### src/rtl/mc_control_unit_pkg.sv
// mc_control_unit_pkg: shared definitions for the multicycle control unit.
//   ctrl_state_e       FSM state encoding (fixed values for legacy traces)
//   ALU_*              ALUOp function codes
//   SPLICE_*           access-size codes for LoadSplice/StoreSplice
//   OP_*, F3_*, F7_*   RV64 opcode / funct3 / funct7 field values
//   load_splice/store_splice  funct3 -> access-size helpers
package mc_control_unit_pkg;

  typedef enum logic [4:0] {
    FETCH     = 5'd0,
    IR_LOAD   = 5'd1,
    DECODE    = 5'd2,
    EXEC_R    = 5'd3,
    EXEC_I    = 5'd4,
    ALU_WB    = 5'd5,
    MEM_ADDR  = 5'd6,
    MEM_RD    = 5'd7,
    MEM_LATCH = 5'd8,
    LOAD_WB   = 5'd9,
    MEM_WR    = 5'd10,
    BR_CMP    = 5'd11,
    BR_TGT    = 5'd12,
    JAL       = 5'd13,
    JALR      = 5'd14,
    LUI       = 5'd15,
    EXCEPT    = 5'd16,
    HALT      = 5'd17
  } ctrl_state_e;

  localparam logic [3:0] ALU_ADD = 4'b0001;
  localparam logic [3:0] ALU_SUB = 4'b0010;
  localparam logic [3:0] ALU_AND = 4'b0011;
  localparam logic [3:0] ALU_XOR = 4'b0100;
  localparam logic [3:0] ALU_SLT = 4'b0101;

  localparam logic [1:0] SPLICE_D = 2'b00;
  localparam logic [1:0] SPLICE_W = 2'b01;
  localparam logic [1:0] SPLICE_H = 2'b10;
  localparam logic [1:0] SPLICE_B = 2'b11;

  localparam logic [6:0] OP_R      = 7'b0110011;
  localparam logic [6:0] OP_I      = 7'b0010011;
  localparam logic [6:0] OP_LOAD   = 7'b0000011;
  localparam logic [6:0] OP_STORE  = 7'b0100011;
  localparam logic [6:0] OP_BRANCH = 7'b1100011;
  localparam logic [6:0] OP_JAL    = 7'b1101111;
  localparam logic [6:0] OP_JALR   = 7'b1100111;
  localparam logic [6:0] OP_LUI    = 7'b0110111;
  localparam logic [6:0] OP_SYSTEM = 7'b1110011;

  localparam logic [2:0] F3_ADD = 3'b000;
  localparam logic [2:0] F3_SLT = 3'b010;
  localparam logic [2:0] F3_XOR = 3'b100;
  localparam logic [2:0] F3_AND = 3'b111;
  localparam logic [2:0] F3_D   = 3'b011;
  localparam logic [2:0] F3_W   = 3'b010;
  localparam logic [2:0] F3_H   = 3'b001;
  localparam logic [2:0] F3_BU  = 3'b100;
  localparam logic [2:0] F3_B   = 3'b000;
  localparam logic [2:0] F3_BEQ = 3'b000;
  localparam logic [2:0] F3_BNE = 3'b001;
  localparam logic [2:0] F3_BLT = 3'b100;
  localparam logic [2:0] F3_BGE = 3'b101;

  localparam logic [6:0] F7_BASE = 7'b0000000;
  localparam logic [6:0] F7_SUB  = 7'b0100000;

  function automatic logic [1:0] load_splice(input logic [2:0] f3);
    case (f3)
      F3_D:    return SPLICE_D;
      F3_W:    return SPLICE_W;
      F3_H:    return SPLICE_H;
      default: return SPLICE_B;
    endcase
  endfunction

  function automatic logic [1:0] store_splice(input logic [2:0] f3);
    case (f3)
      F3_D:    return SPLICE_D;
      F3_W:    return SPLICE_W;
      F3_H:    return SPLICE_H;
      default: return SPLICE_B;
    endcase
  endfunction

endpackage

### src/rtl/mc_control_unit_if.sv
// mc_control_unit_if: control-unit <-> datapath bundle.
//   master: control unit (consumes instruction + ALU flags, drives all flags)
//   slave : datapath side (drives instruction + ALU flags, consumes flags)
interface mc_control_unit_if;
  logic [31:0] instruction;
  logic        alu_zero, alu_equal, alu_greater, alu_less;
  logic        PCWriteState, PCSource;
  logic [1:0]  ALUSrcA, ALUSrcB;
  logic [3:0]  ALUOp;
  logic        LoadAOut, LoadRegA, LoadRegB, RegWrite, LoadMDR;
  logic [1:0]  MemToReg;
  logic        DMemOp;
  logic [1:0]  LoadSplice, StoreSplice;
  logic        IMemRead, IRWrite;
  logic        IntCause, EPCWrite, CauseWrite;
  logic        halted;

  modport master (
    input  instruction, alu_zero, alu_equal, alu_greater, alu_less,
    output PCWriteState, PCSource, ALUSrcA, ALUSrcB, ALUOp,
           LoadAOut, LoadRegA, LoadRegB, RegWrite, LoadMDR, MemToReg,
           DMemOp, LoadSplice, StoreSplice, IMemRead, IRWrite,
           IntCause, EPCWrite, CauseWrite, halted
  );

  modport slave (
    output instruction, alu_zero, alu_equal, alu_greater, alu_less,
    input  PCWriteState, PCSource, ALUSrcA, ALUSrcB, ALUOp,
           LoadAOut, LoadRegA, LoadRegB, RegWrite, LoadMDR, MemToReg,
           DMemOp, LoadSplice, StoreSplice, IMemRead, IRWrite,
           IntCause, EPCWrite, CauseWrite, halted
  );
endinterface

### src/rtl/mc_control_unit_ctrl_alu_decode.sv
// ctrl_alu_decode: combinational instruction-field decode.
//   opcode, funct3, funct7 -> alu_op (ALUOp for EXEC_R/EXEC_I), legal
// legal covers R-type op combos, load/store funct3 and branch funct3.
// Macro CTRL_BRANCH_EXT_EN: also accept blt/bge branch funct3.
module ctrl_alu_decode
  import mc_control_unit_pkg::*;
(
  input  logic [6:0] opcode,
  input  logic [2:0] funct3,
  input  logic [6:0] funct7,
  output logic [3:0] alu_op,
  output logic       legal
);

  always_comb begin
    alu_op = ALU_ADD;
    legal  = 1'b1;
    case (opcode)
      OP_R: begin
        alu_op = '0;
        legal  = 1'b0;
        if (funct7 == F7_BASE) begin
          legal = 1'b1;
          case (funct3)
            F3_ADD:  alu_op = ALU_ADD;
            F3_XOR:  alu_op = ALU_XOR;
            F3_SLT:  alu_op = ALU_SLT;
            F3_AND:  alu_op = ALU_AND;
            default: legal  = 1'b0;
          endcase
        end else if (funct7 == F7_SUB && funct3 == F3_ADD) begin
          alu_op = ALU_SUB;
          legal  = 1'b1;
        end
      end
      OP_I: begin
        case (funct3)
          F3_ADD:  alu_op = ALU_ADD;
          F3_XOR:  alu_op = ALU_XOR;
          F3_SLT:  alu_op = ALU_SLT;
          F3_AND:  alu_op = ALU_AND;
          default: begin
            alu_op = '0;
            legal  = 1'b0;
          end
        endcase
      end
      OP_LOAD:  legal = funct3 inside {F3_D, F3_W, F3_H, F3_BU};
      OP_STORE: legal = funct3 inside {F3_D, F3_W, F3_H, F3_B};
      OP_BRANCH: begin
        alu_op = ALU_SUB;
`ifdef CTRL_BRANCH_EXT_EN
        legal = funct3 inside {F3_BEQ, F3_BNE, F3_BLT, F3_BGE};
`else
        legal = funct3 inside {F3_BEQ, F3_BNE};
`endif
      end
      OP_JAL, OP_JALR, OP_LUI, OP_SYSTEM: legal = 1'b1;
      default: legal = 1'b0;
    endcase
  end

endmodule

### src/rtl/mc_control_unit.sv
// mc_control_unit: Moore multicycle control FSM for the RV64 datapath.
//   clk    clock
//   reset  asynchronous, active-low
//   bus    mc_control_unit_if.master (instruction/ALU flags in, all
//          datapath control flags and halted out)
// Parameter HALT_ON_EXC: 1 parks in HALT after an exception, 0 refetches.
// Macro CTRL_BRANCH_EXT_EN (in ctrl_alu_decode): enables blt/bge.
module mc_control_unit
  import mc_control_unit_pkg::*;
#(
  parameter bit HALT_ON_EXC = 1'b1
) (
  input  logic              clk,
  input  logic              reset,
  mc_control_unit_if.master bus
);

  ctrl_state_e state, next_state;
  logic        branch_taken_q;
  logic        br_taken;
  logic [6:0]  opcode;
  logic [2:0]  funct3;
  logic [6:0]  funct7;
  logic [3:0]  dec_op;
  logic        dec_legal;

  assign opcode = bus.instruction[6:0];
  assign funct3 = bus.instruction[14:12];
  assign funct7 = bus.instruction[31:25];

  ctrl_alu_decode u_dec (
    .opcode (opcode),
    .funct3 (funct3),
    .funct7 (funct7),
    .alu_op (dec_op),
    .legal  (dec_legal)
  );

  always_comb begin
    case (funct3)
      F3_BNE:  br_taken = !bus.alu_equal;
      F3_BLT:  br_taken = bus.alu_less;
      F3_BGE:  br_taken = !bus.alu_less;
      default: br_taken = bus.alu_equal;
    endcase
  end

  always_ff @(posedge clk or negedge reset) begin
    if (!reset) begin
      state          <= FETCH;
      branch_taken_q <= 1'b0;
    end else begin
      state <= next_state;
      if (state == BR_CMP && dec_legal) branch_taken_q <= br_taken;
    end
  end

  always_comb begin
    next_state = state;
    case (state)
      FETCH:   next_state = IR_LOAD;
      IR_LOAD: next_state = DECODE;
      DECODE: begin
        case (opcode)
          OP_R:              next_state = EXEC_R;
          OP_I:              next_state = EXEC_I;
          OP_LOAD, OP_STORE: next_state = dec_legal ? MEM_ADDR : EXCEPT;
          OP_BRANCH:         next_state = BR_CMP;
          OP_JAL:            next_state = JAL;
          OP_JALR:           next_state = JALR;
          OP_LUI:            next_state = LUI;
          OP_SYSTEM:         next_state = HALT;
          default:           next_state = EXCEPT;
        endcase
      end
      EXEC_R:    next_state = dec_legal ? ALU_WB : EXCEPT;
      EXEC_I:    next_state = ALU_WB;
      ALU_WB:    next_state = FETCH;
      MEM_ADDR:  next_state = (opcode == OP_LOAD) ? MEM_RD : MEM_WR;
      MEM_RD:    next_state = MEM_LATCH;
      MEM_LATCH: next_state = LOAD_WB;
      LOAD_WB:   next_state = FETCH;
      MEM_WR:    next_state = FETCH;
      BR_CMP:    next_state = dec_legal ? BR_TGT : EXCEPT;
      BR_TGT:    next_state = FETCH;
      JAL:       next_state = FETCH;
      JALR:      next_state = FETCH;
      LUI:       next_state = ALU_WB;
      EXCEPT:    next_state = HALT_ON_EXC ? HALT : FETCH;
      HALT:      next_state = HALT;
      default:   next_state = FETCH;
    endcase
  end

  always_comb begin
    bus.PCWriteState = 1'b0;
    bus.PCSource     = 1'b0;
    bus.ALUSrcA      = '0;
    bus.ALUSrcB      = '0;
    bus.ALUOp        = '0;
    bus.LoadAOut     = 1'b0;
    bus.LoadRegA     = 1'b0;
    bus.LoadRegB     = 1'b0;
    bus.RegWrite     = 1'b0;
    bus.LoadMDR      = 1'b0;
    bus.MemToReg     = '0;
    bus.DMemOp       = 1'b0;
    bus.LoadSplice   = '0;
    bus.StoreSplice  = '0;
    bus.IMemRead     = 1'b0;
    bus.IRWrite      = 1'b0;
    bus.IntCause     = 1'b0;
    bus.EPCWrite     = 1'b0;
    bus.CauseWrite   = 1'b0;
    bus.halted       = 1'b0;
    case (state)
      FETCH: bus.IMemRead = 1'b1;
      IR_LOAD: begin
        bus.IRWrite  = 1'b1;
        bus.ALUSrcB  = 2'b01;
        bus.ALUOp    = ALU_ADD;
        bus.LoadAOut = 1'b1;
      end
      DECODE: begin
        bus.LoadRegA = 1'b1;
        bus.LoadRegB = 1'b1;
        // Branches and jumps keep the old PC: BR_TGT/JAL need it for PC+imm.
        if (!(opcode inside {OP_BRANCH, OP_JAL, OP_JALR})) begin
          bus.PCWriteState = 1'b1;
          bus.PCSource     = 1'b1;
        end
      end
      EXEC_R: begin
        bus.ALUSrcA  = 2'b01;
        bus.ALUOp    = dec_op;
        // Suppressed on an illegal op so ALUOut still holds PC+4 for EPC.
        bus.LoadAOut = dec_legal;
      end
      EXEC_I: begin
        bus.ALUSrcA  = 2'b01;
        bus.ALUSrcB  = 2'b10;
        bus.ALUOp    = dec_op;
        bus.LoadAOut = 1'b1;
      end
      ALU_WB: bus.RegWrite = 1'b1;
      MEM_ADDR: begin
        bus.ALUSrcA  = 2'b01;
        bus.ALUSrcB  = 2'b10;
        bus.ALUOp    = ALU_ADD;
        bus.LoadAOut = 1'b1;
      end
      MEM_LATCH: bus.LoadMDR = 1'b1;
      LOAD_WB: begin
        bus.RegWrite   = 1'b1;
        bus.MemToReg   = 2'b01;
        bus.LoadSplice = load_splice(funct3);
      end
      MEM_WR: begin
        bus.DMemOp      = 1'b1;
        bus.StoreSplice = store_splice(funct3);
      end
      BR_CMP: begin
        bus.ALUSrcA = 2'b01;
        bus.ALUOp   = ALU_SUB;
      end
      BR_TGT: begin
        bus.ALUSrcB      = 2'b10;
        bus.ALUOp        = ALU_ADD;
        bus.PCWriteState = 1'b1;
        bus.PCSource     = !branch_taken_q;
      end
      JAL, JALR: begin
        bus.RegWrite     = 1'b1;
        bus.ALUSrcA      = (state == JALR) ? 2'b01 : 2'b00;
        bus.ALUSrcB      = 2'b10;
        bus.ALUOp        = ALU_ADD;
        bus.PCWriteState = 1'b1;
      end
      LUI: begin
        bus.ALUSrcA  = 2'b10;
        bus.ALUSrcB  = 2'b10;
        bus.ALUOp    = ALU_ADD;
        bus.LoadAOut = 1'b1;
      end
      EXCEPT: begin
        bus.CauseWrite = 1'b1;
        bus.EPCWrite   = 1'b1;
      end
      HALT: bus.halted = 1'b1;
      default: ;
    endcase
  end

endmodule

### src/flat_wrapper.sv
// flat-port wrapper written by rule: the top's interface ports become plain ports
module mc_control_unit_flat import mc_control_unit_pkg::*;
#(
  parameter bit HALT_ON_EXC = 1'b1
)
  (clk, reset, bus_instruction, bus_alu_zero, bus_alu_equal, bus_alu_greater, bus_alu_less, bus_PCWriteState, bus_PCSource, bus_ALUSrcA, bus_ALUSrcB, bus_ALUOp, bus_LoadAOut, bus_LoadRegA, bus_LoadRegB, bus_RegWrite, bus_LoadMDR, bus_MemToReg, bus_DMemOp, bus_LoadSplice, bus_StoreSplice, bus_IMemRead, bus_IRWrite, bus_IntCause, bus_EPCWrite, bus_CauseWrite, bus_halted);
  mc_control_unit_if bus_i ();
  input  logic clk;
  input  logic reset;
  input wire logic [$bits(bus_i.instruction)-1:0] bus_instruction;
  input wire logic [$bits(bus_i.alu_zero)-1:0] bus_alu_zero;
  input wire logic [$bits(bus_i.alu_equal)-1:0] bus_alu_equal;
  input wire logic [$bits(bus_i.alu_greater)-1:0] bus_alu_greater;
  input wire logic [$bits(bus_i.alu_less)-1:0] bus_alu_less;
  output wire logic [$bits(bus_i.PCWriteState)-1:0] bus_PCWriteState;
  output wire logic [$bits(bus_i.PCSource)-1:0] bus_PCSource;
  output wire logic [$bits(bus_i.ALUSrcA)-1:0] bus_ALUSrcA;
  output wire logic [$bits(bus_i.ALUSrcB)-1:0] bus_ALUSrcB;
  output wire logic [$bits(bus_i.ALUOp)-1:0] bus_ALUOp;
  output wire logic [$bits(bus_i.LoadAOut)-1:0] bus_LoadAOut;
  output wire logic [$bits(bus_i.LoadRegA)-1:0] bus_LoadRegA;
  output wire logic [$bits(bus_i.LoadRegB)-1:0] bus_LoadRegB;
  output wire logic [$bits(bus_i.RegWrite)-1:0] bus_RegWrite;
  output wire logic [$bits(bus_i.LoadMDR)-1:0] bus_LoadMDR;
  output wire logic [$bits(bus_i.MemToReg)-1:0] bus_MemToReg;
  output wire logic [$bits(bus_i.DMemOp)-1:0] bus_DMemOp;
  output wire logic [$bits(bus_i.LoadSplice)-1:0] bus_LoadSplice;
  output wire logic [$bits(bus_i.StoreSplice)-1:0] bus_StoreSplice;
  output wire logic [$bits(bus_i.IMemRead)-1:0] bus_IMemRead;
  output wire logic [$bits(bus_i.IRWrite)-1:0] bus_IRWrite;
  output wire logic [$bits(bus_i.IntCause)-1:0] bus_IntCause;
  output wire logic [$bits(bus_i.EPCWrite)-1:0] bus_EPCWrite;
  output wire logic [$bits(bus_i.CauseWrite)-1:0] bus_CauseWrite;
  output wire logic [$bits(bus_i.halted)-1:0] bus_halted;
  assign bus_i.instruction = bus_instruction;
  assign bus_i.alu_zero = bus_alu_zero;
  assign bus_i.alu_equal = bus_alu_equal;
  assign bus_i.alu_greater = bus_alu_greater;
  assign bus_i.alu_less = bus_alu_less;
  assign bus_PCWriteState = bus_i.PCWriteState;
  assign bus_PCSource = bus_i.PCSource;
  assign bus_ALUSrcA = bus_i.ALUSrcA;
  assign bus_ALUSrcB = bus_i.ALUSrcB;
  assign bus_ALUOp = bus_i.ALUOp;
  assign bus_LoadAOut = bus_i.LoadAOut;
  assign bus_LoadRegA = bus_i.LoadRegA;
  assign bus_LoadRegB = bus_i.LoadRegB;
  assign bus_RegWrite = bus_i.RegWrite;
  assign bus_LoadMDR = bus_i.LoadMDR;
  assign bus_MemToReg = bus_i.MemToReg;
  assign bus_DMemOp = bus_i.DMemOp;
  assign bus_LoadSplice = bus_i.LoadSplice;
  assign bus_StoreSplice = bus_i.StoreSplice;
  assign bus_IMemRead = bus_i.IMemRead;
  assign bus_IRWrite = bus_i.IRWrite;
  assign bus_IntCause = bus_i.IntCause;
  assign bus_EPCWrite = bus_i.EPCWrite;
  assign bus_CauseWrite = bus_i.CauseWrite;
  assign bus_halted = bus_i.halted;
  mc_control_unit #(.HALT_ON_EXC(HALT_ON_EXC)) u_core (.clk(clk), .reset(reset), .bus(bus_i));
endmodule
### config.mk
export PLATFORM = asap7
export DESIGN_NAME = mc_control_unit_flat
export DESIGN_NICKNAME = d
export VERILOG_FILES = /design/src/rtl/mc_control_unit_pkg.sv /design/src/rtl/mc_control_unit_if.sv /design/src/rtl/mc_control_unit_ctrl_alu_decode.sv /design/src/rtl/mc_control_unit.sv /design/src/flat_wrapper.sv
export SDC_FILE = /design/constraint.sdc
export NUM_CORES = 1
export LEC_CHECK = 0
export BUFFER_PORTS_ARGS = -buffer_cell BUFx2_ASAP7_75t_R
export CAP_MARGIN = 15
export CORE_UTILIZATION = 43
export CORNER = BC
export DETAILED_ROUTE_END_ITERATION = 10
export GPL_TIMING_DRIVEN = 0
export MAX_ROUTING_LAYER = M5
export PLACE_DENSITY = 0.8
export REMOVE_ABC_BUFFERS = 1
export SKIP_CTS_REPAIR_TIMING = 1
export SYNTH_ARGS = -nofsm -noshare
export SYNTH_HDL_FRONTEND = slang
export SYNTH_SLANG_ARGS = --single-unit
### constraint.sdc
# times in ps, capacitances in fF
create_clock -name clk -period 380 [get_ports clk]
set_input_delay 114 -clock clk [delete_from_list [all_inputs] [get_ports clk]]
set_output_delay 114 -clock clk [all_outputs]
set_load 2 [all_outputs]
==> reports/metrics.cfg, run 1 <==
[layout]
diodes = 0
fillers = 236
area_growth_pct = 32.9
drive_above_1_share_pct = 50.7
multi_input_area_um2 = 12.5
register_area_um2 = 2.27
final_nets = 255
final_cell_count_no_fill = 261
stdcell_area_um2 = 22.8

[setup_path]
r2r_cells = 6
crit_path_top_delay_cell = OR5x2
cp-startpoint = bus_instruction[6]
critPathCapture = bus_LoadAOut
cp_slowest_stage_delay_ps = 45
ff2ff_setup_slack_ps = 136
worstSetupEndpointType = output port
r2r_end = u_core.state[0]$_DFF_PN0_
cp_data_arrival_time_ps = 276
crit_fanout = 12
cp.required_ps = 266
cp-start-kind = input pin
timing.rr.start = u_core.state[0]$_DFF_PN0_
crit_type = in2out
path_cells = BUFx4f > OR5x2 > OR3x4 > AND4x2 > AOI211x1 > OA21x2 > BUFx3

[detailed_routing]
antenna_left = 0
first_iter_violations = 15
totalWireLength_um = 396
via_per_inst = 6.38
num_vias = 1664
drcViolationCount = 0
firstDrtPassIters = 2
wl_per_cell_um = 1.52

[synth]
synthTopCellsByCount = INVx1, NAND2x1, BUFx2
yosysTopAreaCell = DFFASRHQNx1
syn_area_um2 = 17.1
syn_avg_cell_area_um2 = 0.105
syn_inst = 163
synthArstFlopShare_pct = 100
synth-seq-cells = 6
synth_top_flop_cell = DFFASRHQNx1
ys_warn_count = 1
ys_seq_area_share_pct = 13.3
synthTopCellsByArea = DFFASRHQNx1, NAND2x1, OA21x2
synth_top_area_share_pct = 13.3
yosys.cell_types.count = 36

[pwr]
swShare_pct = 46.7
power.leakage_nw = 16.2
p_int_w = 0.000116
p_comb_share_pct = 68.6
p_clk_share_pct = 8.7
power_density_nw_per_um2 = 9580
power_frac_seq_pct = 22.7
peakVddDrop_mv = 2.71
switching_power_w = 0.000102

[floorplanning]
die_height_um = 8.31
dieArea_um2 = 69.1
core_area_um2 = 38.9
floorplan.initialDensity_pct = 44.0
die_w_um = 8.31
row_count = 23
io_pins = 66

[timing]
rsz0062_at_grt = yes
finalCriticalPeriod_ps = 390
report.final.slew_viol_count = 0
slew_headroom_pct = 74.0
fmaxAchievable_mhz = 2560
final.period_utilization_pct = 103
finalSetupViolations = 2
final-hold-violation-count = 0
tightest_slew_ps = 83.3
skew_ps = 0.948
fin_hold_ws_ps = 38.5
fin_ws_ps = -10.2

[global_route]
grt_pass1_vias = 1541
grt_max_degree = 16
grt_pass1_wl_um = 627
grt_overflow = 0
grt_usage_pct = 8.81

[outcome]
violations = negative setup slack
status = finished, violations left

[placement]
detailed_place_hpwl_um = 302
dp_cells = 243
place_congestion = 0.535
place_ws_ps = -40.3
placed_cell_area_um2 = 20.5
port_buffers = 45

[worst_hold_path]
whs_path_depth = 1
hp-class = reg2reg

[clocking]
cts_sinks = 6
cts_buffer_depth = 2
clk_latency_ps = 26
h-tree-depth = 1
cts_root_buf = BUFx2
cts_tree = built
clk_transition_reported_paths_ps = 9
numCtsBuffers = 3

[job]
maxCapViolCount = 0

registers in the layout (all words and copies together) (netlist names):
register / cells
u_core.branch_taken_q: 1
u_core.state: 5
logic make-up (layout without fill, tap and decap cells):
family,count (synthesis),in the layout,share of synthesized area (%)
XOR/XNOR,4,4,3.74
AND/OR/NAND/NOR,76,76,41.5
other,2,9,0.511
AO/OA/AOI/OAI,40,40,27.0
flip-flops,6,6,13.3
buffers and inverters,35,80,14.0
layout make-up:
type	count	share of cell area, %
multi-input combinational	120	55.1
timing repair buffer	60	22.6
sequential	6	9.99
tap	46	5.89
inverter	17	3.72
tie	9	1.73
clock buffer	3	0.961
power by group through the flow:
stage	registers (W)	logic, W	clock network (W)
after global placement	0.0000498	0.000144	0
after floorplan	0.0000468	0.000102	0
after detailed placement	0.0000498	0.000144	0
after CTS	0.0000494	0.000145	0.0000193
after global routing	0.0000507	0.000156	0.0000203
final	0.0000495	0.000150	0.0000189
how the worst min path moves through the flow:
stage | from | to | slack (ps)
6_report | u_core.branch_taken_q$_DFFE_PN0P_ | u_core.branch_taken_q$_DFFE_PN0P_ | 39
5_1_grt | u_core.branch_taken_q$_DFFE_PN0P_ | u_core.branch_taken_q$_DFFE_PN0P_ | 40
4_1_cts | u_core.branch_taken_q$_DFFE_PN0P_ | u_core.branch_taken_q$_DFFE_PN0P_ | 39
3_5_place_dp | u_core.branch_taken_q$_DFFE_PN0P_ | u_core.branch_taken_q$_DFFE_PN0P_ | 38
3_3_place_gp | u_core.branch_taken_q$_DFFE_PN0P_ | u_core.branch_taken_q$_DFFE_PN0P_ | 39
2_1_floorplan | u_core.branch_taken_q$_DFFE_PN0P_ | u_core.branch_taken_q$_DFFE_PN0P_ | 37
cells in the final DEF (no fill, tap or decap), types with 2 or more instances in the layout:
cell and instances:
AO21x1 7, OAI22x1 3, OR2x2 3, OA21x2 12, INVx2 3, OR5x2 2, AO221x2 2, OR3x1 10
OR5x1 3, OR4x1 6, NAND2x1 13, INVx1 13, BUFx4f 2, BUFx3 19, TIELOx1 3, XNOR2x2 3
AND4x1 5, AND2x2 9, OAI21x1 4, NOR2x1 6, OR3x2 3, AO32x1 2, AOI21x1 3, OA211x2 3
TIEHIx1 6, AND3x1 10, DFFASRHQNx1 6, AND5x1 2, AOI211x1 2, BUFx2 38, BUFx6f 3
worst max-delay path, delay by kind of cell:
family / cells / cell delay (ps)
AOI/OAI and AO/OA: 2 / 31
buffers and inverters: 2 / 29
and+or+nand+nor: 3 / 99
through the flow:
step,total power (W),setup TNS [ps],utilization (%)
3_5_place_dp,0.000194,-105,52.7
2_1_floorplan,0.000149,0,-
3_3_place_gp,0.000193,-103,52.7
4_1_cts,0.000213,-106,53.3
5_1_grt,0.000227,-29.0,58.5
6_report,0.000218,-15.3,58.5
layer usage:
metal,wire (um),vias up,track usage [%]
M1,-,675,-
M2,141,865,15.7
M3,200,100,13.2
M4,37,24,1.28
M5,17,0,2.69
M6,0,0,-
M7,0,-,-
(Power assumes the default switching activity.)
==> inputs of run 2 (changes only) <==
==> constraint.sdc (replaced) <==
# times in ps, capacitances in fF
create_clock -name clk -period 380 [get_ports clk]
set_input_delay 76 -clock clk [delete_from_list [all_inputs] [get_ports clk]]
set_output_delay 76 -clock clk [all_outputs]
set_load 2 [all_outputs]
==> reports/metrics.cfg, run 2 (synthesis results as in run 1) <==
[outcome]
status = completed

[timing]
finalSetupViolations = 0
skew_ps = 0.960
tightest_slew_ps = 84.8
report.final.slew_viol_count = 0
fmaxAchievable_mhz = 2910
slew_headroom_pct = 73.5
final.period_utilization_pct = 90.5
fin_tns_setup_ps = 0
final-hold-violation-count = 0
rsz0062_at_grt = no
finalCriticalPeriod_ps = 344

[clocking]
cts_root_buf = BUFx2
numCtsBuffers = 3
cts_sinks = 6
cts_buffer_depth = 2
h-tree-depth = 1
cts_tree = built
clk_latency_ps = 26
clk_transition_reported_paths_ps = 9

[floorplanning]
row_count = 23
dieArea_um2 = 69.1
core_area_um2 = 38.9
floorplan.initialDensity_pct = 44.0
die_w_um = 8.31
io_pins = 66
die_height_um = 8.31

[placement]
place_congestion = 0.535
port_buffers = 45
detailed_place_hpwl_um = 302

[pwr]
power.leakage_nw = 12.9
p_clk_share_pct = 8.9
switching_power_w = 0.000101
total_power_w = 0.000212
power_density_nw_per_um2 = 10200
swShare_pct = 47.5
p_int_w = 0.000111
peakVddDrop_mv = 2.70
power_frac_seq_pct = 23.4
p_comb_share_pct = 67.7

[layout]
drive_above_1_share_pct = 44.0
area_growth_pct = 20.9
final_common_cell = BUFx2
largest_reg_flops = 5
largest_register = u_core.state
layout_common_cells = BUFx2, NAND2x1, INVx1, OR3x1, OA21x2
multi_input_area_um2 = 12.4
fillers = 246
final_nets = 240
top_regs = u_core.state x5, u_core.branch_taken_q x1
diodes = 0
register_area_um2 = 2.27

[global_route]
grt_pass1_vias = 1541
grt_pass1_wl_um = 627
grt_overflow = 0
grt_usage_pct = 8.81
grt_max_degree = 16

[job]
maxCapViolCount = 0

[detailed_routing]
drcViolationCount = 0
totalWireLength_um = 370
firstDrtPassIters = 3
via_per_inst = 6.48
wl_per_cell_um = 1.50
first_iter_violations = 19
antenna_left = 0
num_vias = 1594

[setup_path]
path_cells = BUFx2 > INVx5 > OR5x1 > OR5x1 > AND4x2 > AOI211x1 > OA21x2 > BUFx2
worstSetupEndpointType = output port
crit_type = in2out
path_delay_family = simple AND/OR/NAND/NOR gates
crit_path_top_delay_cell = OR5x1
ff2ff_setup_slack_ps = 136
cp_slowest_stage_delay_ps = 48
cp_data_arrival_time_ps = 268
path_buf_inv = 3
crit_fanout = 8
cp-start-kind = input pin
cp.required_ps = 304

[worst_hold_path]
hp-class = reg2reg

-- run 2: stage by stage --
stage / cells / utilization, % / worst slack (ps) / area [um2] / hold WS (ps)
after CTS: 246 / 53.3 / 35.7 / 20.7 / 38.7
after floorplan: 152 / - / 76.2 / 15.9 / 36.8
after detailed placement: 243 / 52.7 / 35.7 / 20.5 / 38.5
after global placement: 243 / 52.7 / 36.8 / 20.5 / 38.5
after global routing: 246 / 53.3 / 29.4 / 20.7 / 39.7
final: 246 / 53.3 / 36.0 / 20.7 / 38.4
-- run 2: power by group through the flow --
stage	registers, W	clock network (W)	logic [W]
finish	0.0000497	0.0000188	0.000144
global route	0.0000507	0.0000203	0.000150
CTS	0.0000494	0.0000193	0.000145
detailed placement	0.0000498	0	0.000144
global placement	0.0000498	0	0.000144
floorplan	0.0000468	0	0.000102
-- run 2: final timing paths --
kind	endpoint	cells past startpoint	start
setup / recovery	bus_LoadAOut	8	bus_instruction[4]
hold / removal	u_core.branch_taken_q$_DFFE_PN0P_	1	u_core.branch_taken_q$_DFFE_PN0P_
min in group asynchronous	u_core.state[3]$_DFF_PN0_	1	reset
setup reg to reg	u_core.state[0]$_DFF_PN0_	6	u_core.state[0]$_DFF_PN0_
max in group asynchronous	u_core.branch_taken_q$_DFFE_PN0P_	1	reset
hold reg to reg	u_core.branch_taken_q$_DFFE_PN0P_	1	u_core.branch_taken_q$_DFFE_PN0P_
-- run 2: final cells by class --
cell class	count	area share [%]
Clock buffer	3	1.06
Inverter	17	4.01
Multi-Input combinational cell	120	59.7
Sequential cell	6	11.0
Tap cell	46	6.47
Tie cell	9	1.90
Timing Repair Buffer	45	15.8
-- run 2: worst reg2reg max path, stage delays in order (launching register included) --
cell and delay [ps]:
DFFASRHQNx1 75, INVx1 35, OR3x1 33, INVx1 20
OA21x2 21, AND5x1 31, OR5x2 18
-- run 2: layer usage --
| metal | up-vias | GRT usage, % | wire length [um] |
|---|---|---|---|
| M7 | - | - | 0 |
| M3 | 96 | 13.2 | 175 |
| M1 | 645 | - | - |
| M6 | 0 | - | 0 |
| M4 | 25 | 1.28 | 34 |
| M5 | 0 | 2.69 | 17 |
| M2 | 828 | 15.7 | 142 |
==> inputs of run 3 (changes only) <==
==> constraint.sdc (replaced) <==
# times in ps, capacitances in fF
create_clock -name clk -period 310 [get_ports clk]
set_input_delay 62 -clock clk [delete_from_list [all_inputs] [get_ports clk]]
set_output_delay 62 -clock clk [all_outputs]
set_load 2 [all_outputs]
==> reports/metrics.cfg, run 3 (synthesis results as in run 1) <==
[outcome]
status = completed

[timing]
fin_tns_setup_ps = 0
fin_ws_ps = 5.45
tightest_slew_ps = 83.5
finalCriticalPeriod_ps = 305
fmaxAchievable_mhz = 3280
final.period_utilization_pct = 98.2
slew_headroom_pct = 73.9
report.final.slew_viol_count = 0
skew_ps = 1.03
fin_hold_ws_ps = 30.4
finalSetupViolations = 0
final-hold-violation-count = 0
rsz0062_at_grt = no

[clocking]
cts_sinks = 6
cts_tree = built
h-tree-depth = 1
numCtsBuffers = 3
cts_buffer_depth = 2
cts_root_buf = BUFx2
clk_transition_reported_paths_ps = 9
clk_latency_ps = 26

[layout]
final_common_cell = BUFx2
diodes = 0
area_growth_pct = 24.1
layout_common_cells = BUFx2, NAND2x1, INVx1, OR3x1, OA21x2
top_regs = u_core.state x5, u_core.branch_taken_q x1
drive_above_1_share_pct = 46.1
fillers = 241
largest_reg_flops = 5
final_nets = 246
stdcell_area_um2 = 21.3
largest_register = u_core.state

[placement]
place_ws_ps = -6.28
place_congestion = 0.535
port_buffers = 45
placed_cell_area_um2 = 20.5
detailed_place_hpwl_um = 302

[job]
maxCapViolCount = 0

[floorplanning]
row_count = 23
dieArea_um2 = 69.1
io_pins = 66
core_area_um2 = 38.9
floorplan.initialDensity_pct = 44.0
die_w_um = 8.31
die_height_um = 8.31

[detailed_routing]
drcViolationCount = 0
antenna_left = 0
via_per_inst = 6.45
totalWireLength_um = 377
first_iter_violations = 21
num_vias = 1626
wl_per_cell_um = 1.50
firstDrtPassIters = 3

[setup_path]
timing.rr.start = u_core.state[0]$_DFF_PN0_
cp-startpoint = bus_instruction[1]
crit_fanout = 7
cp-start-kind = input pin
crit_type = in2out
worstSetupEndpointType = output port
cp.required_ps = 248
cp_data_arrival_time_ps = 243

[worst_hold_path]
hp-class = in2async

[pwr]
power.leakage_nw = 13.9
peakVddDrop_mv = 3.47
power_density_nw_per_um2 = 12300

[global_route]
grt_overflow = 0
grt_usage_pct = 8.81
grt_pass1_vias = 1541
grt_max_degree = 16
grt_pass1_wl_um = 627

-- run 3: changes by cell type in the layout (fill, tap and decap cells not counted) --
cell and delta:
OR5x2 +1, OR5x1 -1, BUFx3 +6
-- run 3: final timing paths --
kind / end / slack (ps) / cells past startpoint
max in group asynchronous: u_core.branch_taken_q$_DFFE_PN0P_ / 268 / 1
hold reg to reg: u_core.branch_taken_q$_DFFE_PN0P_ / 39 / 1
hold / removal: u_core.state[3]$_DFF_PN0_ / 30 / 1
setup reg to reg: u_core.state[0]$_DFF_PN0_ / 67 / 6
setup / recovery: bus_ALUOp[0] / 5 / 8
min in group clk: u_core.branch_taken_q$_DFFE_PN0P_ / 39 / 1
-- run 3: cell type report --
cell class                      instances  area (um2)  area share (%)
Timing Repair Buffer                   51        3.81            17.9
Clock buffer                            3       0.219            1.03
Sequential cell                         6        2.27            10.7
Tie cell                                9       0.394            1.85
Multi-Input combinational cell        120        12.4            58.3
Tap cell                               46        1.34            6.31
Inverter                               17       0.831            3.91
-- run 3: stage by stage --
stage / power [W] / utilization, % / cells
final: 0.000261 / 54.6 / 252
after global placement: 0.000237 / 52.7 / 243
after global routing: 0.000272 / 54.6 / 252
after CTS: 0.000261 / 53.3 / 246
after floorplan: 0.000182 / - / 152
after detailed placement: 0.000238 / 52.7 / 243
-- run 3: critical path, cell delays in order --
cell	delay [ps]
BUFx2	12
NAND2x1	12
OR3x1	36
OR3x1	42
AND2x2	24
OA21x2	16
OR3x1	20
BUFx2	16
-- run 3: routing by layer --
| layer | up-vias | part of all wire [%] | routed length, um | global-route usage, % |
|---|---|---|---|---|
| M1 | 657 | - | - | - |
| M2 | 845 | 38 | 143 | 15.7 |
| M3 | 100 | 49 | 184 | 13.2 |
| M4 | 24 | 8.2 | 31 | 1.28 |
| M5 | 0 | 4.5 | 17 | 2.69 |
| M6 | 0 | 0 | 0 | - |
| M7 | - | 0 | 0 | - |
-- run 3: power by group --
group,leakage [nW],internal (W),switching (W)
clock,0.130,0.0000128,0.0000103
combinational,13.1,0.0000892,0.0000878
sequential,0.672,0.0000351,0.0000255
total,13.9,0.000137,0.000124
